===== config.mk =====
export PLATFORM = asap7
export DESIGN_NAME = uart_cmd_bridge_flat
export DESIGN_NICKNAME = d
export VERILOG_FILES = /design/src/rtl/uart_cmd_bridge_if.sv /design/src/rtl/uart_cmd_bridge.sv /design/src/flat_wrapper.sv
export SDC_FILE = /design/constraint.sdc
export NUM_CORES = 1
export LEC_CHECK = 0
export ABC_CLOCK_PERIOD_IN_PS = 260
export BUFFER_PORTS_ARGS = -buffer_cell BUFx2_ASAP7_75t_R
export CORE_MARGIN = 1.2
export CORE_UTILIZATION = 33
export CORNER = BC
export CTS_CLUSTER_DIAMETER = 20
export DETAILED_ROUTE_END_ITERATION = 10
export GPL_ROUTABILITY_DRIVEN = 0
export PLACE_DENSITY_LB_ADDON = 0.08
export RECOVER_POWER = 50
export SKIP_LAST_GASP = 1
export SLEW_MARGIN = 20
export SYNTH_ARGS = -nofsm -noshare
export SYNTH_HDL_FRONTEND = slang
export SYNTH_SLANG_ARGS = --single-unit

===== constraint.sdc =====
# times in ps, capacitances in fF
create_clock -name clk -period 260 [get_ports clk]
set_input_delay 26 -clock clk [delete_from_list [all_inputs] [get_ports clk]]
set_output_delay 26 -clock clk [all_outputs]
set_load 5 [all_outputs]

===== src/rtl/uart_cmd_bridge_if.sv =====
// Byte-FIFO and register-bus bundle for uart_cmd_bridge.
// master: the bridge side; slave: FIFOs plus register file side.
interface uart_cmd_bridge_if #(
  parameter int ADDR_W = 8
);
  logic              rx_empty;
  logic              rx_rd_en;
  logic [7:0]        rx_rd_data;
  logic              tx_full;
  logic              tx_wr_en;
  logic [7:0]        tx_wr_data;
  logic [ADDR_W-1:0] reg_addr;
  logic              reg_wr_en;
  logic [7:0]        reg_wr_data;
  logic              reg_rd_en;
  logic [7:0]        reg_rd_data;
  logic              busy;
  logic              err;

  modport master (
    input  rx_empty, rx_rd_data, tx_full, reg_rd_data,
    output rx_rd_en, tx_wr_en, tx_wr_data, reg_addr, reg_wr_en,
           reg_wr_data, reg_rd_en, busy, err
  );

  modport slave (
    output rx_empty, rx_rd_data, tx_full, reg_rd_data,
    input  rx_rd_en, tx_wr_en, tx_wr_data, reg_addr, reg_wr_en,
           reg_wr_data, reg_rd_en, busy, err
  );
endinterface


===== src/rtl/uart_cmd_bridge.sv =====
// UART command bridge: pops 'W'/'R' frames from the RX FIFO, drives
// register read/write strobes and pushes one reply byte per frame.
// Optional trailing XOR checksum byte: define UART_BRIDGE_CSUM_EN.
module uart_cmd_bridge #(
  parameter int ADDR_W         = 8,
  parameter int TIMEOUT_CYCLES = 100000
) (
  input  logic              clk,
  input  logic              rst,
  uart_cmd_bridge_if.master bus
);
  localparam int               CNT_W    = (TIMEOUT_CYCLES > 2) ? $clog2(TIMEOUT_CYCLES) : 1;
  localparam logic [CNT_W-1:0] CNT_MAX  = CNT_W'(TIMEOUT_CYCLES - 1);
  localparam logic [7:0]       CMD_W    = 8'h57;
  localparam logic [7:0]       CMD_R    = 8'h52;
  localparam logic [7:0]       RSP_OK   = 8'h4B;
  localparam logic [7:0]       RSP_BAD  = 8'h3F;
`ifdef UART_BRIDGE_CSUM_EN
  localparam logic [7:0]       RSP_CSUM = 8'h45;
`endif

  typedef enum logic [3:0] {
    IDLE, WAIT_CMD, DECODE, GET_ADDR, WAIT_ADDR, GET_DATA, WAIT_DATA,
`ifdef UART_BRIDGE_CSUM_EN
    GET_CSUM, WAIT_CSUM,
`endif
    REG_WR, REG_RD, RD_WAIT, SEND
  } state_t;

  state_t            r_state;
  state_t            w_wait_state;
  logic [CNT_W-1:0]  r_cnt;
  logic [7:0]        r_cmd;
`ifdef UART_BRIDGE_CSUM_EN
  logic [7:0]        r_csum;
`endif
  logic              r_rx_rd_en;
  logic              r_tx_wr_en;
  logic [7:0]        r_tx_wr_data;
  logic [ADDR_W-1:0] r_addr;
  logic              r_reg_wr_en;
  logic [7:0]        r_reg_wr_data;
  logic              r_reg_rd_en;
  logic              r_err;

  assign bus.rx_rd_en    = r_rx_rd_en;
  assign bus.tx_wr_en    = r_tx_wr_en;
  assign bus.tx_wr_data  = r_tx_wr_data;
  assign bus.reg_addr    = r_addr;
  assign bus.reg_wr_en   = r_reg_wr_en;
  assign bus.reg_wr_data = r_reg_wr_data;
  assign bus.reg_rd_en   = r_reg_rd_en;
  assign bus.err         = r_err;
  assign bus.busy        = (r_state != IDLE);

  // Wait state that follows each byte-fetch state.
  always_comb begin
    w_wait_state = WAIT_CMD;
    case (r_state)
      GET_ADDR: w_wait_state = WAIT_ADDR;
      GET_DATA: w_wait_state = WAIT_DATA;
`ifdef UART_BRIDGE_CSUM_EN
      GET_CSUM: w_wait_state = WAIT_CSUM;
`endif
      default:  w_wait_state = WAIT_CMD;
    endcase
  end

  // Frame FSM with registered strobes. WAIT_* spans two cycles: the pop
  // cycle (r_rx_rd_en high) and the cycle in which FIFO data is valid.
  always_ff @(posedge clk) begin
    if (!rst) begin
      r_state       <= IDLE;
      r_cnt         <= '0;
      r_cmd         <= '0;
`ifdef UART_BRIDGE_CSUM_EN
      r_csum        <= '0;
`endif
      r_rx_rd_en    <= 1'b0;
      r_tx_wr_en    <= 1'b0;
      r_tx_wr_data  <= '0;
      r_addr        <= '0;
      r_reg_wr_en   <= 1'b0;
      r_reg_wr_data <= '0;
      r_reg_rd_en   <= 1'b0;
      r_err         <= 1'b0;
    end else begin
      r_rx_rd_en  <= 1'b0;
      r_tx_wr_en  <= 1'b0;
      r_reg_wr_en <= 1'b0;
      r_reg_rd_en <= 1'b0;
      r_err       <= 1'b0;
      case (r_state)
        IDLE: begin
          if (!bus.rx_empty) begin
            r_rx_rd_en <= 1'b1;
            r_state    <= WAIT_CMD;
          end
        end
        WAIT_CMD: begin
          if (!r_rx_rd_en) begin
            r_cmd   <= bus.rx_rd_data;
            r_state <= DECODE;
          end
        end
        DECODE: begin
          if (r_cmd == CMD_W || r_cmd == CMD_R) begin
            r_cnt   <= '0;
`ifdef UART_BRIDGE_CSUM_EN
            r_csum  <= r_cmd;
`endif
            r_state <= GET_ADDR;
          end else begin
            r_err        <= 1'b1;
            r_tx_wr_data <= RSP_BAD;
            r_tx_wr_en   <= !bus.tx_full;
            r_state      <= SEND;
          end
        end
`ifdef UART_BRIDGE_CSUM_EN
        GET_ADDR, GET_DATA, GET_CSUM: begin
`else
        GET_ADDR, GET_DATA: begin
`endif
          if (!bus.rx_empty) begin
            r_rx_rd_en <= 1'b1;
            r_state    <= w_wait_state;
          end else if (r_cnt == CNT_MAX) begin
            r_err   <= 1'b1;
            r_cnt   <= '0;
            r_state <= IDLE;
          end else begin
            r_cnt <= r_cnt + 1'b1;
          end
        end
        WAIT_ADDR: begin
          if (!r_rx_rd_en) begin
            r_addr <= bus.rx_rd_data[ADDR_W-1:0];
            r_cnt  <= '0;
`ifdef UART_BRIDGE_CSUM_EN
            r_csum <= r_csum ^ bus.rx_rd_data;
            r_state <= (r_cmd == CMD_W) ? GET_DATA : GET_CSUM;
`else
            if (r_cmd == CMD_W) begin
              r_state <= GET_DATA;
            end else begin
              r_reg_rd_en <= 1'b1;
              r_state     <= REG_RD;
            end
`endif
          end
        end
        WAIT_DATA: begin
          if (!r_rx_rd_en) begin
            r_reg_wr_data <= bus.rx_rd_data;
            r_cnt         <= '0;
`ifdef UART_BRIDGE_CSUM_EN
            r_csum        <= r_csum ^ bus.rx_rd_data;
            r_state       <= GET_CSUM;
`else
            r_reg_wr_en   <= 1'b1;
            r_state       <= REG_WR;
`endif
          end
        end
`ifdef UART_BRIDGE_CSUM_EN
        WAIT_CSUM: begin
          if (!r_rx_rd_en) begin
            r_cnt <= '0;
            if (bus.rx_rd_data != r_csum) begin
              r_err        <= 1'b1;
              r_tx_wr_data <= RSP_CSUM;
              r_tx_wr_en   <= !bus.tx_full;
              r_state      <= SEND;
            end else if (r_cmd == CMD_W) begin
              r_reg_wr_en <= 1'b1;
              r_state     <= REG_WR;
            end else begin
              r_reg_rd_en <= 1'b1;
              r_state     <= REG_RD;
            end
          end
        end
`endif
        REG_WR: begin
          r_tx_wr_data <= RSP_OK;
          r_tx_wr_en   <= !bus.tx_full;
          r_state      <= SEND;
        end
        REG_RD: begin
          r_state <= RD_WAIT;
        end
        RD_WAIT: begin
          r_tx_wr_data <= bus.reg_rd_data;
          r_tx_wr_en   <= !bus.tx_full;
          r_state      <= SEND;
        end
        SEND: begin
          // Push is granted on entry when the FIFO has room; otherwise wait.
          if (r_tx_wr_en) begin
            r_state <= IDLE;
          end else if (!bus.tx_full) begin
            r_tx_wr_en <= 1'b1;
          end
        end
        default: r_state <= IDLE;
      endcase
    end
  end
endmodule


===== src/flat_wrapper.sv =====
// flat-port wrapper written by rule: the top's interface ports become plain ports
module uart_cmd_bridge_flat 
#(
  parameter int ADDR_W         = 8,
  parameter int TIMEOUT_CYCLES = 100000
)
  (clk, rst, bus_rx_empty, bus_rx_rd_data, bus_tx_full, bus_reg_rd_data, bus_rx_rd_en, bus_tx_wr_en, bus_tx_wr_data, bus_reg_addr, bus_reg_wr_en, bus_reg_wr_data, bus_reg_rd_en, bus_busy, bus_err);
  uart_cmd_bridge_if #(.ADDR_W(ADDR_W)) bus_i ();
  input  logic clk;
  input  logic rst;
  input wire logic [$bits(bus_i.rx_empty)-1:0] bus_rx_empty;
  input wire logic [$bits(bus_i.rx_rd_data)-1:0] bus_rx_rd_data;
  input wire logic [$bits(bus_i.tx_full)-1:0] bus_tx_full;
  input wire logic [$bits(bus_i.reg_rd_data)-1:0] bus_reg_rd_data;
  output wire logic [$bits(bus_i.rx_rd_en)-1:0] bus_rx_rd_en;
  output wire logic [$bits(bus_i.tx_wr_en)-1:0] bus_tx_wr_en;
  output wire logic [$bits(bus_i.tx_wr_data)-1:0] bus_tx_wr_data;
  output wire logic [$bits(bus_i.reg_addr)-1:0] bus_reg_addr;
  output wire logic [$bits(bus_i.reg_wr_en)-1:0] bus_reg_wr_en;
  output wire logic [$bits(bus_i.reg_wr_data)-1:0] bus_reg_wr_data;
  output wire logic [$bits(bus_i.reg_rd_en)-1:0] bus_reg_rd_en;
  output wire logic [$bits(bus_i.busy)-1:0] bus_busy;
  output wire logic [$bits(bus_i.err)-1:0] bus_err;
  assign bus_i.rx_empty = bus_rx_empty;
  assign bus_i.rx_rd_data = bus_rx_rd_data;
  assign bus_i.tx_full = bus_tx_full;
  assign bus_i.reg_rd_data = bus_reg_rd_data;
  assign bus_rx_rd_en = bus_i.rx_rd_en;
  assign bus_tx_wr_en = bus_i.tx_wr_en;
  assign bus_tx_wr_data = bus_i.tx_wr_data;
  assign bus_reg_addr = bus_i.reg_addr;
  assign bus_reg_wr_en = bus_i.reg_wr_en;
  assign bus_reg_wr_data = bus_i.reg_wr_data;
  assign bus_reg_rd_en = bus_i.reg_rd_en;
  assign bus_busy = bus_i.busy;
  assign bus_err = bus_i.err;
  uart_cmd_bridge #(.ADDR_W(ADDR_W), .TIMEOUT_CYCLES(TIMEOUT_CYCLES)) u_core (.clk(clk), .rst(rst), .bus(bus_i));
endmodule

===== asap7_excerpts/config.mk =====
# Excerpt of asap7/config.mk
# The design's config.mk overrides what is set with ?=.
export DONT_USE_CELLS          = *x1p*_ASAP7* *xp*_ASAP7*
export DONT_USE_CELLS          += SDF* ICG*
export PLACE_DENSITY ?= 0.60
export MIN_ROUTING_LAYER       ?= M2
export MIN_CLK_ROUTING_LAYER   ?= M4
export MAX_ROUTING_LAYER       ?= M7

===== asap7_excerpts/tech.lef =====
# Excerpt of asap7/lef/asap7_tech_1x_201209.lef
LAYER M2
  TYPE ROUTING ;
  DIRECTION HORIZONTAL ;
  WIDTH 0.018 ;
  PITCH 0.045 0.036 ;
END M2
LAYER M3
  TYPE ROUTING ;
  DIRECTION VERTICAL ;
  PITCH 0.036 ;
  WIDTH 0.018 ;
END M3
LAYER M4
  TYPE ROUTING ;
  DIRECTION HORIZONTAL ;
  PITCH 0.048 ;
  WIDTH 0.024 ;
END M4
LAYER M5
  TYPE ROUTING ;
  DIRECTION VERTICAL ;
  PITCH 0.048 ;
  WIDTH 0.024 ;
END M5
LAYER M6
  TYPE ROUTING ;
  DIRECTION HORIZONTAL ;
  PITCH 0.064 ;
  WIDTH 0.032 ;
END M6
LAYER M7
  TYPE ROUTING ;
  DIRECTION VERTICAL ;
  PITCH 0.064 ;
  WIDTH 0.032 ;
  TYPE ROUTING ;
  DIRECTION VERTICAL ;
END M7
# Excerpt of asap7/lef/asap7sc7p5t_28_R_1x_220121a.lef
SITE asap7sc7p5t
  CLASS CORE ;
  SIZE 0.054 BY 0.270 ;
END asap7sc7p5t

===== asap7_excerpts/setRC.tcl =====
# Excerpt of asap7/setRC.tcl
# Resistance in kohm and capacitance in fF, per um of wire. Final timing uses extracted values instead.
set_layer_rc -layer M2 -resistance 4.62311E-02 -capacitance 1.84542E-01
set_layer_rc -layer M3 -resistance 3.63251E-02 -capacitance 1.53955E-01
set_layer_rc -layer M4 -resistance 2.03083E-02 -capacitance 1.89434E-01
set_layer_rc -layer M5 -resistance 1.93005E-02 -capacitance 1.71593E-01
set_layer_rc -layer M6 -resistance 1.18619E-02 -capacitance 1.76146E-01
set_layer_rc -layer M7 -resistance 1.25311E-02 -capacitance 1.47030E-01
set_wire_rc -signal -resistance 3.23151E-02 -capacitance 1.73323E-01
set_wire_rc -clock -resistance 5.13971E-02 -capacitance 1.44549E-01

===== asap7_excerpts/cells.lib =====
/* Excerpt of the cell library that the flow read, with its values unchanged. It holds, for a
   selection of cell families, the type with the most total area after synthesis of run 1. Some
   cells of the worst setup path after synthesis of run 1 are included. Some of that path's arcs
   have their delay table, with only the index points near the path's slews and loads. Of an arc's
   conditions, only those that set its delay on the path are kept. Units and nominal conditions, the
   same in each file, are given once. Other cells, attributes and tables are omitted. */
/* asap7/lib/NLDM/asap7sc7p5t_INVBUF_RVT_FF_nldm_220122.lib.gz */
library (asap7sc7p5t_INVBUF_RVT_FF_nldm_211120) {
  delay_model : table_lookup;
  capacitive_load_unit (1,ff);
  leakage_power_unit : "1pW";
  time_unit : "1ps";
  voltage_unit : "1V";
  nom_temperature : 0;
  nom_voltage : 0.77;
  operating_conditions (PVT_0P77V_0C) {
    process : 1;
    temperature : 0;
    voltage : 0.77;
  }
  lu_table_template (delay_template_7x7_x1) {
    variable_1 : input_net_transition;
    variable_2 : total_output_net_capacitance;
  }
  cell (BUFx6f_ASAP7_75t_R) {
    area : 0.1458;
    pin (Y) {
      direction : output;
      function : "A";
      timing () {
        related_pin : "A";
        timing_sense : positive_unate;
        timing_type : combinational;
        cell_rise (delay_template_7x7_x1) {
          index_1 ("10, 20, 40");
          index_2 ("2.88, 5.76, 11.52");
          values ( \
            "12.7552, 14.4453, 17.3573", \
            "15.2904, 17.0001, 19.9247", \
            "18.7636, 20.5212, 23.5191" \
          );
        }
      }
    }
    pin (A) {
      direction : input;
      capacitance : 1.33316;
      rise_capacitance : 1.33316;
      fall_capacitance : 1.32962;
    }
  }
  cell (INVx1_ASAP7_75t_R) {
    area : 0.04374;
    leakage_power () {
      value : 32.6162;
    }
    pin (Y) {
      direction : output;
      function : "!A";
    }
    pin (A) {
      direction : input;
      capacitance : 0.683716;
      rise_capacitance : 0.683678;
      fall_capacitance : 0.683716;
    }
  }
}
/* asap7/lib/NLDM/asap7sc7p5t_OA_RVT_FF_nldm_211120.lib.gz */
library (asap7sc7p5t_OA_RVT_FF_nldm_211120) {
  lu_table_template (delay_template_7x7_x1) {
    variable_1 : input_net_transition;
    variable_2 : total_output_net_capacitance;
  }
  cell (OA211x2_ASAP7_75t_R) {
    area : 0.11664;
    leakage_power () {
      value : 109.87;
    }
    pin (Y) {
      direction : output;
      function : "(A1 * B * C) + (A2 * B * C)";
      timing () {
        related_pin : "B";
        timing_sense : positive_unate;
        timing_type : combinational;
        when : "(A1 * !A2 * C)";
        cell_rise (delay_template_7x7_x1) {
          index_1 ("10, 20");
          index_2 ("1.44, 2.88, 5.76");
          values ( \
            "21.0047, 23.8775, 28.6563", \
            "23.1398, 26.0131, 30.7879" \
          );
        }
      }
    }
    pin (A1) {
      direction : input;
      capacitance : 0.541166;
      rise_capacitance : 0.536639;
      fall_capacitance : 0.541166;
    }
    pin (A2) {
      direction : input;
      capacitance : 0.570419;
      rise_capacitance : 0.570067;
      fall_capacitance : 0.570419;
    }
    pin (B) {
      direction : input;
      capacitance : 0.437017;
      rise_capacitance : 0.437017;
      fall_capacitance : 0.430291;
    }
    pin (C) {
      direction : input;
      capacitance : 0.447261;
      rise_capacitance : 0.447261;
      fall_capacitance : 0.439142;
    }
  }
  cell (OA21x2_ASAP7_75t_R) {
    area : 0.10206;
    pin (Y) {
      direction : output;
      function : "(A1 * B) + (A2 * B)";
      timing () {
        related_pin : "A2";
        timing_sense : positive_unate;
        timing_type : combinational;
        cell_rise (delay_template_7x7_x1) {
          index_1 ("10, 20, 40");
          index_2 ("1.44, 2.88, 5.76");
          values ( \
            "16.5926, 19.1316, 23.4977", \
            "19.3188, 21.8512, 26.2193", \
            "23.0486, 25.6471, 30.0836" \
          );
        }
      }
      timing () {
        related_pin : "B";
        timing_sense : positive_unate;
        timing_type : combinational;
        when : "(A1 * !A2)";
        cell_rise (delay_template_7x7_x1) {
          index_1 ("5, 10, 20");
          index_2 ("1.44, 2.88");
          values ( \
            "16.2206, 18.7715", \
            "17.1387, 19.688", \
            "18.9316, 21.4773" \
          );
        }
      }
    }
    pin (A1) {
      direction : input;
      capacitance : 0.618357;
      rise_capacitance : 0.61012;
      fall_capacitance : 0.618357;
    }
    pin (A2) {
      direction : input;
      capacitance : 0.64849;
      rise_capacitance : 0.64849;
      fall_capacitance : 0.648421;
    }
    pin (B) {
      direction : input;
      capacitance : 0.636321;
      rise_capacitance : 0.636321;
      fall_capacitance : 0.629252;
    }
  }
}
/* asap7/lib/NLDM/asap7sc7p5t_SIMPLE_RVT_FF_nldm_211120.lib.gz */
library (asap7sc7p5t_SIMPLE_RVT_FF_nldm_250407) {
  lu_table_template (delay_template_7x7) {
    variable_1 : input_net_transition;
    variable_2 : total_output_net_capacitance;
  }
  cell (AND3x1_ASAP7_75t_R) {
    area : 0.08748;
    pin (Y) {
      direction : output;
      function : "(A * B * C)";
      timing () {
        related_pin : "B";
        timing_sense : positive_unate;
        timing_type : combinational;
        cell_rise (delay_template_7x7) {
          index_1 ("5, 10, 20, 40");
          index_2 ("0.72, 1.44, 2.88");
          values ( \
            "16.7725, 19.377, 23.8259", \
            "17.7186, 20.3156, 24.7689", \
            "19.5793, 22.1907, 26.653", \
            "22.2795, 24.9614, 29.5257" \
          );
        }
      }
    }
    pin (A) {
      direction : input;
      capacitance : 0.653322;
      rise_capacitance : 0.652422;
      fall_capacitance : 0.653322;
    }
    pin (B) {
      direction : input;
      capacitance : 0.612447;
      rise_capacitance : 0.612447;
      fall_capacitance : 0.601276;
    }
    pin (C) {
      direction : input;
      capacitance : 0.645417;
      rise_capacitance : 0.645417;
      fall_capacitance : 0.633478;
    }
  }
  cell (NAND2x1_ASAP7_75t_R) {
    area : 0.08748;
    cell_leakage_power : 73.0228;
    leakage_power () {
      value : 73.0228;
    }
    pin (Y) {
      direction : output;
      function : "(!A) + (!B)";
    }
    pin (A) {
      direction : input;
      capacitance : 1.07898;
      rise_capacitance : 1.07898;
      fall_capacitance : 1.04531;
    }
    pin (B) {
      direction : input;
      capacitance : 1.08055;
      rise_capacitance : 1.07894;
      fall_capacitance : 1.08055;
    }
  }
  cell (NAND2x2_ASAP7_75t_R) {
    area : 0.1458;
    pin (Y) {
      direction : output;
      function : "(!A) + (!B)";
      timing () {
        related_pin : "B";
        timing_sense : negative_unate;
        timing_type : combinational;
        cell_rise (delay_template_7x7) {
          index_1 ("10, 20");
          index_2 ("1.44, 2.88, 5.76, 11.52");
          values ( \
            "7.92297, 10.0419, 14.0515, 21.8378", \
            "10.1703, 12.9648, 17.418, 25.23" \
          );
        }
      }
    }
    pin (A) {
      direction : input;
      capacitance : 2.09909;
      rise_capacitance : 2.09909;
      fall_capacitance : 2.03619;
    }
    pin (B) {
      direction : input;
      capacitance : 2.22176;
      rise_capacitance : 2.21795;
      fall_capacitance : 2.22176;
    }
  }
}
/* asap7/lib/NLDM/asap7sc7p5t_SEQ_RVT_FF_nldm_220123.lib */
library (asap7sc7p5t_SEQ_RVT_FF_nldm_220123) {
  lu_table_template (delay_template_7x7) {
    variable_1 : input_net_transition;
    variable_2 : total_output_net_capacitance;
  }
  cell (DFFHQNx1_ASAP7_75t_R) {
    area : 0.2916;
    leakage_power () {
      value : 150.698;
    }
    pin (QN) {
      direction : output;
      function : "IQN";
      timing () {
        related_pin : "CLK";
        timing_sense : non_unate;
        timing_type : rising_edge;
        cell_fall (delay_template_7x7) {
          index_1 ("5, 10");
          index_2 ("2.88, 5.76");
          values ( \
            "41.5655, 50.4255", \
            "43.095, 51.954" \
          );
        }
      }
    }
    pin (CLK) {
      direction : input;
      capacitance : 0.52201;
      rise_capacitance : 0.517449;
      fall_capacitance : 0.52201;
    }
    pin (D) {
      direction : input;
      capacitance : 0.62135;
      rise_capacitance : 0.62135;
      fall_capacitance : 0.619256;
    }
    ff (IQN,IQNN) {
      clocked_on : "CLK";
      next_state : "!D";
    }
  }
}

Cells and area after synthesis of run 1, for the excerpt's cell types

Cells by type:

| cell type                     | number | total area (um^2) |
|---|---|---|
| DFFHQNx1                      | 58     | 16.913 |
| OA211x2                       | 36     | 4.199 |
| NAND2x1                       | 35     | 3.062 |
| OA21x2                        | 27     | 2.756 |
| INVx1                         | 55     | 2.406 |
| AND3x1                        | 14     | 1.225 |
| BUFx6f                        | 2      | 0.292 |
| NAND2x2                       | 1      | 0.146 |
| types not in the excerpt (27) | 116    | 11.737 |
| total                         | 344    | 42.734 |

Cell delays on the worst setup path before layout of run 1

OpenSTA, ideal clock, no wires.

Path type: reg-to-reg
Launch clock arrival: 0.0 ps

Arc by arc:

| cell type | timing arc | edges        | input transition (ps) | fanout | load capacitance (fF) | cell delay (ps) | arrival at the output (ps) |
|---|---|---|---|---|---|---|---|
| DFFHQNx1  | CLK to QN  | rise to fall | 0.0                   | 4      | 3.59                  | 42.2            | 42.2 |
| BUFx3     | A to Y     | fall to fall | 28.1                  | 10     | 8.67                  | 25.6            | 67.8 |
| NAND2x2   | B to Y     | fall to rise | 17.9                  | 5      | 3.84                  | 13.8            | 81.6 |
| OA211x2   | B to Y     | rise to rise | 16.9                  | 2      | 2.01                  | 23.6            | 105.2 |
| OA21x2    | B to Y     | rise to rise | 12.4                  | 3      | 2.85                  | 20.1            | 125.3 |
| AND3x1    | B to Y     | rise to rise | 13.1                  | 1      | 1.33                  | 20.5            | 145.8 |
| BUFx6f    | A to Y     | rise to rise | 12.9                  | 10     | 6.00                  | 15.3            | 161.1 |
| AND5x1    | E to Y     | rise to rise | 9.5                   | 1      | 0.65                  | 29.7            | 190.8 |
| OA21x2    | A2 to Y    | rise to rise | 12.4                  | 1      | 0.62                  | 15.8            | 206.6 |

Arrival: 206.6 ps
Required time: 244.9 ps
Slack: 38.3 ps

==> results of run 1 <==
==> final timing paths <==
check                                                      startpoint                                    end  slack [ps]
worst max register to register         u_core.r_state[1]$_SDFFE_PN0P_          u_core.r_cnt[11]$_SDFFE_PN0P_          22
worst max-delay path                   u_core.r_state[1]$_SDFFE_PN0P_          u_core.r_cnt[11]$_SDFFE_PN0P_          22
worst min register to register  u_core.bus.tx_wr_data[3]$_SDFFE_PN0P_  u_core.bus.tx_wr_data[3]$_SDFFE_PN0P_          46
worst min-delay path                               bus_reg_rd_data[1]  u_core.bus.tx_wr_data[1]$_SDFFE_PN0P_           3
==> state kept, by name (all words and copies together), names as in the netlist <==
register	flops
u_core.bus.err	1
u_core.bus.reg_addr	8
u_core.bus.reg_rd_en	1
u_core.bus.reg_wr_data	8
u_core.bus.reg_wr_en	1
u_core.bus.rx_rd_en	1
u_core.bus.tx_wr_data	8
u_core.bus.tx_wr_en	1
u_core.r_cmd	8
u_core.r_cnt	17
u_core.r_state	4
==> power groups by stage <==
stage / clock network (mW) / registers [mW] / logic (mW)
2_1_floorplan: 0 / 0.469 / 0.406
3_3_place_gp: 0 / 0.479 / 0.481
3_5_place_dp: 0 / 0.479 / 0.477
4_1_cts: 0.422 / 0.467 / 0.481
5_1_grt: 0.433 / 0.468 / 0.497
6_report: 0.416 / 0.465 / 0.472
==> critical path: cells and delay by family, from the launching register on <==
kind / cells / cell delay [ps]
and+or+nand+nor: 3 / 105
AOI/OAI and AO/OA: 3 / 65
DFF: 1 / 60
==> layout make-up <==
type | count | area [um2]
fill | 667 | 73.7
multi-input combinational | 211 | 21.6
sequential | 58 | 16.9
timing repair buffer | 69 | 5.18
clock buffer | 14 | 2.58
inverter | 55 | 2.41
tap | 82 | 2.39
clock inverter | 2 | 0.175
==> synth_stat cells (all sizes together) <==
master,number
AND2,10
AO32,3
OR5,3
AO31,1
AO21,12
DFFHQN,58
OAI21,5
OA211,36
NOR2,12
INV,55
OR4,12
XOR2,3
OA21,27
AND3,16
NAND3,1
AOI21,3
XNOR2,1
OA31,1
AO22,1
NOR3,1
AO221,1
NAND2,36
OR2,3
AND4,4
AND5,6
OR3,13
BUF,20
==> logic make-up after synthesis <==
kind of cell / count (synthesis) / share of synthesized area
xor+xnor: 4 / 0.0157
simple gates: 117 / 0.259
compound gates: 90 / 0.235
flops: 58 / 0.396
buf+inv: 75 / 0.0945
==> metal layers <==
metal,share of wire,up-vias
M7,0,-
M4,0.062,35
M3,0.42,133
M1,-,1303
M6,0,0
M2,0.47,1699
M5,0.044,0
==> metrics by stage <==
stage          hold WS (ps)  power, mW  utilization
4_1_cts              0.0536       1.37        0.411
5_1_grt               0.310       1.40        0.410
3_5_place_dp           46.0      0.956        0.385
6_report               2.88       1.35        0.410
3_3_place_gp           45.9      0.961        0.385
2_1_floorplan          37.1      0.875            -
==> insert_results.sql, run 1 <==
INSERT INTO impl_metrics (metric_group, metric, value, unit) VALUES
('power_and_ir_drop', 'intPower', '907', 'uW'),
('die', 'initial_util', '0.342', ''),
('power_and_ir_drop', 'seq_power_share', '0.344', ''),
('global_route', 'grt_max_degree', '49', ''),
('clocking', 'clockRootBuffer', 'BUFx4', ''),
('place', 'place_ws', '21.1', 'ps'),
('sta', 'final_min_period_over_clock_period', '0.916', ''),
('synthesis', 'synth.top_cell.area_share', '0.396', ''),
('drt', 'detail-route-antenna-nets', '0', ''),
('global_route', 'grt_usage', '0.0570', ''),
('sta', 'setup-tns-final', '0', 'ps'),
('hold_path', 'timing.hold.worst.class', 'primary input to flop', ''),
('status', 'outcome', 'finished, final reports clean', ''),
('global_route', 'm2_routing_resource_usage_after_global_routing', '0.139', ''),
('synthesis', 'synth-seq-area-share', '0.396', ''),
('drt', 'wl_per_cell', '1.78', 'um'),
('clocking', 'htreeDepth', '3', ''),
('die', 'fp-row-count', '41', ''),
('clocking', 'worst_setup_hold_path_clk_slew', '17', 'ps'),
('critical_path', 'crit_path_max_fanout', '10', ''),
('drt', 'drt-m2-wl', '413', 'um'),
('global_route', 'grt-ovfl-total', '0', ''),
('die', 'die_w', '13.8', 'um'),
('finish', 'diodes_inserted', '0', ''),
('power_and_ir_drop', 'worst_ir_drop_on_vdd', '14000', 'uV'),
('drt', 'post-route-drc-count', '0', ''),
('finish', 'areaGrowthSynthToFinish', '19.9', '%'),
('drt', 'route.detailed.vias_per_inst', '6.46', ''),
('global_route', 'use_m4', '0.0190', ''),
('drt', 'drt-pass1-iter-count', '3', ''),
('sta', 'timing.clock.skew', '2.96', 'ps'),
('finish', 'layout-drive-gt1-share', '0.411', ''),
('synthesis', 'yosysWarningCount', '1', ''),
('synthesis', 'synthTopCellsByArea', 'DFFHQNx1, OA211x2, NAND2x1', ''),
('die', 'core', '125', 'um2'),
('global_route', 'grt.m3_usage', '0.0950', ''),
('critical_path', 'timing.critical_path.from_type', 'flop', ''),
('place', 'place.port_buffers', '49', ''),
('drt', 'drt_iter0_markers', '77', ''),
('drt', 'wl_m4', '54', 'um'),
('synthesis', 'synth_top_cell_by_area', 'DFFHQNx1', ''),
('synthesis', 'cell_area_after_synthesis', '42.7', 'um2'),
('sta', 'period_minus_slack', '238', 'ps'),
('place', 'placedCellCount', '467', ''),
('global_route', 'grt_pass1_vias', '2850', ''),
('synthesis', 'synthesis.instances', '344', ''),
('critical_path', 'cp_slowest_cell', 'DFFHQNx1', ''),
('power_and_ir_drop', 'power_per_cell_area', '26400', 'mW/mm2'),
('clocking', 'tritoncts', 'built', ''),
('power_and_ir_drop', 'leakagePower', '32.7', 'nW'),
('drt', 'finalWirelength', '873', 'um'),
('sta', 'worst_case_headroom_to_the_max_slew_limit', '0.643', ''),
('sta', 'slew_viol_final', '0', ''),
('die', 'io_pins', '50', ''),
('sta', 'achievable-frequency', '4.20', 'GHz'),
('critical_path', 'worst_ep_required_time', '299', 'ps'),
('drt', 'wl_m3', '366', 'um'),
('critical_path', 'timing.reg2reg.worst_path_depth', '6', ''),
('power_and_ir_drop', 'net-switching-power', '445', 'uW'),
('sta', 'finalWorstSetupSlack', '21.9', 'ps'),
('critical_path', 'crit_path_cell_trace', 'NAND2x1, OA211x2, OA21x2, AND3x1, AND5x1, OA21x2', ''),
('drt', 'routed-via-count', '3170', ''),
('critical_path', 'critical-path-max-stage-delay', '60', 'ps'),
('clocking', 'clock_sinks', '58', ''),
('sta', 'hold_viol_final', '0', ''),
('die', 'floorplan.die.height', '13.8', 'um'),
('clocking', 'cts_repair_resize_count', '0', ''),
('clocking', 'postCtsSetupBuffers', '0', ''),
('synthesis', 'postSynthRegisterBits', '58', ''),
('synthesis', 'syn_area_per_cell', '0.124', 'um2'),
('critical_path', 'cell_with_the_most_instances_on_the_worst_path', 'OA21x2', '');
Note: power is estimated with default switching activity, not from simulation.
==> run 2: changes to the inputs <==
ABC_AREA = 1   (was not set)
==> insert_results.sql, run 2 <==
INSERT INTO impl_metrics (metric_group, metric, value, unit) VALUES
('status', 'outcome', 'finished, final reports clean', ''),
('synthesis', 'dominantRegCellSynth', 'DFFHQNx1', ''),
('synthesis', 'postSynthRegisterBits', '58', ''),
('place', 'place.port_buffers', '49', ''),
('global_route', 'grt_usage', '0.0627', ''),
('finish', 'seq_area', '16.9', 'um2'),
('clocking', 'worstSkewPairLatency', '46', 'ps'),
('sta', 'worst_case_headroom_to_the_max_slew_limit', '0.714', ''),
('synthesis', 'post_synth_and_or_nand_nor_area_fraction', '0.333', ''),
('critical_path', 'worst-r2r-setup-slack', '22', 'ps'),
('critical_path', 'crit_path_max_fanout', '11', ''),
('synthesis', 'synthArstFlopShare', '0', ''),
('die', 'fp-row-count', '44', ''),
('critical_path', 'arrival_time_worst_endpoint', '276', 'ps'),
('synthesis', 'synthesis.instances', '417', ''),
('synthesis', 'complex_gate_fraction_of_the_synthesized_area', '0.216', ''),
('finish', 'largest_register_ffs', '17', ''),
('sta', 'timing.clock.skew', '3.13', 'ps'),
('synthesis', 'synth_top_cell_by_area', 'DFFHQNx1', ''),
('synthesis', 'cell_area_after_synthesis', '49.8', 'um2'),
('global_route', 'grt_first_pass_wirelength', '1680', 'um'),
('sta', 'period_minus_slack', '238', 'ps'),
('die', 'die_area', '216', 'um2'),
('drt', 'route.detailed.vias_per_inst', '6.05', ''),
('synthesis', 'yosys.area_share.adder', '0', ''),
('sta', 'achievable-frequency', '4.20', 'GHz'),
('drt', 'routed-via-count', '3459', ''),
('clocking', 'clockRootBuffer', 'BUFx4', ''),
('synthesis', 'synth_cell_type_count', '30', ''),
('synthesis', 'synth_comb_area_leader', 'simple AND/OR/NAND/NOR gates', ''),
('synthesis', 'post_synth_xor_area_fraction', '0.0225', ''),
('die', 'die_w', '14.7', 'um'),
('critical_path', 'timing.reg2reg.worst_path_depth', '10', ''),
('power_and_ir_drop', 'leakagePower', '36.4', 'nW'),
('place', 'hpwl', '799', 'um'),
('power_and_ir_drop', 'power_per_cell_area', '27200', 'mW/mm2'),
('clocking', 'clock_tree_buffer_depth', '2', ''),
('clocking', 'cts_hold_repair.buffers', '9', ''),
('finish', 'areaGrowthSynthToFinish', '17.1', '%'),
('die', 'io_pins', '50', ''),
('clocking', 'htreeDepth', '3', ''),
('clocking', 'postCtsSetupBuffers', '0', ''),
('critical_path', 'worst-setup-path-type', 'flop to flop', ''),
('finish', 'diodes_inserted', '0', ''),
('drt', 'drt_iter0_markers', '77', ''),
('finish', 'multiInputGateArea', '28.5', 'um2'),
('sta', 'worst-slew-pin-transition', '91.4', 'ps'),
('drt', 'detail-route-antenna-nets', '0', ''),
('synthesis', 'synthTopCellsByArea', 'DFFHQNx1, NAND2x1, NOR2x1', ''),
('global_route', 'grt-ovfl-total', '0', ''),
('synthesis', 'cell_with_the_most_instances_after_synthesis', 'NAND2x1', ''),
('hold_path', 'hold_path_startpoint', 'bus_reg_rd_data[4]', ''),
('global_route', 'grt_max_degree', '42', ''),
('hold_path', 'holdPathStages', '3', ''),
('drt', 'wl_per_cell', '1.84', 'um'),
('drt', 'drt-pass1-iter-count', '3', ''),
('sta', 'setup_repair_after_global_routing_missed_its_margin', 'no', ''),
('synthesis', 'synth-seq-area-share', '0.339', ''),
('die', 'initial_util', '0.344', ''),
('sta', 'final_min_period_over_clock_period', '0.916', ''),
('finish', 'num-nets-final', '500', ''),
('synthesis', 'syn_nets', '437', ''),
('clocking', 'cts-buffers-inserted', '9', ''),
('hold_path', 'timing.hold.worst.class', 'primary input to flop', ''),
('synthesis', 'syn_area_per_cell', '0.120', 'um2'),
('synthesis', 'netlist_top_cells_count', 'NAND2x1, INVx1, DFFHQNx1', ''),
('sta', 'report.final.setup_viol', '0', ''),
('global_route', 'grt_pass1_vias', '3383', ''),
('clocking', 'worst_setup_hold_path_clk_slew', '16', 'ps'),
('synthesis', 'synth.top_cell.area_share', '0.339', ''),
('clocking', 'cts_repair_resize_count', '0', ''),
('finish', 'filler_cell_count', '768', ''),
('die', 'core', '145', 'um2'),
('critical_path', 'worst_ep_required_time', '298', 'ps'),
('hold_path', 'hold_end', 'u_core.bus.tx_wr_data[4]$_SDFFE_PN0P_', ''),
('finish', 'final_common_cell', 'NAND2x1', ''),
('die', 'floorplan.die.height', '14.7', 'um'),
('finish', 'layout-drive-gt1-share', '0.322', ''),
('finish', 'layout_common_cells', 'NAND2x1, INVx1, BUFx2', ''),
('power_and_ir_drop', 'worst_ir_drop_on_vdd', '5180', 'uV'),
('sta', 'slew_viol_final', '0', ''),
('sta', 'setup-tns-final', '0', 'ps'),
('finish', 'layout.cells.non_filler', '572', ''),
('critical_path', 'timing.critical_path.from_type', 'flop', ''),
('critical_path', 'crit-reg2reg-capture', 'u_core.r_state[0]$_SDFFE_PN0P_', ''),
('drt', 'post-route-drc-count', '0', ''),
('critical_path', 'crit-reg2reg-launch', 'u_core.r_state[0]$_SDFFE_PN0P_', ''),
('drt', 'finalWirelength', '1050', 'um'),
('synthesis', 'yosysWarningCount', '1', ''),
('sta', 'hold_viol_final', '0', ''),
('finish', 'top_register', 'u_core.r_cnt', ''),
('critical_path', 'critical_path.startpoint', 'u_core.r_state[0]$_SDFFE_PN0P_', ''),
('critical_path', 'endpoint_kind', 'flop', ''),
('run', 'max-cap-violations', '0', ''),
('place', 'placedCellCount', '546', ''),
('clocking', 'tritoncts', 'built', ''),
('clocking', 'clock_sinks', '58', '');
run 2: area by class of cell:
type                    count  share of cell area
inverters                  68              0.0532
well taps                  88              0.0440
clock inverters             2             0.00250
clock buffers              13              0.0360
repair buffers             67              0.0864
flip-flops and latches     58               0.290
multi-input cells         276               0.488
run 2: power breakdown:
group          total [mW]  switching (mW)  leakage, nW  internal (mW)
Clock               0.355           0.136         1.97          0.219
Sequential          0.519          0.0576         9.52          0.461
Combinational       0.714           0.455         25.0          0.260
run 2: cell families (layout without fill, tap and decap cells):
group | after synthesis | in the layout
AND/OR/NAND/NOR | 171 | 171
AO/OA/AOI/OAI | 98 | 98
buffers and inverters | 83 | 150
flip-flops | 58 | 58
XOR/XNOR | 7 | 7
run 2: metal layers:
layer	GRT usage	vias up	wire length [um]	share of wire
M2	0.147	1846	476	0.45
M7	0	-	0	0
M1	-	1470	-	-
M6	0	0	0	0
M5	0.0255	0	32	0.030
M4	0.0195	33	63	0.060
M3	0.115	110	480	0.46
run 2: worst max path at each step:
stage	to	slack [ps]
after global routing	u_core.r_state[0]$_SDFFE_PN0P_	11
final	u_core.r_state[0]$_SDFFE_PN0P_	22
after global placement	u_core.r_state[3]$_SDFFE_PN0P_	18
after detailed placement	u_core.r_state[1]$_SDFFE_PN0P_	20
after CTS	u_core.r_state[0]$_SDFFE_PN0P_	23
after floorplan	u_core.r_cnt[0]$_SDFFE_PN0P_	47
run 2: worst max-delay path: stages (launching register included):
cell and delay [ps]:
DFFHQNx1 65, INVx3 27, NAND2x2 16, NOR2x2 13, NOR2x2 14, BUFx3 23, NOR2x1 13, OAI21x1 15
NAND2x1 20, NAND2x1 10, AOI21x1 9
run 2: stage by stage:
stage	hold slack (ps)	setup slack [ps]	total power, mW	area, um2	util
finish	3.08	22.0	1.59	58.4	0.403
detailed placement	43.1	20.4	1.25	55.3	0.382
global route	0.900	10.8	1.65	58.4	0.403
CTS	0.652	22.5	1.60	58.2	0.402
floorplan	30.9	46.7	1.14	49.8	-
global placement	43.4	18.5	1.25	55.3	0.382
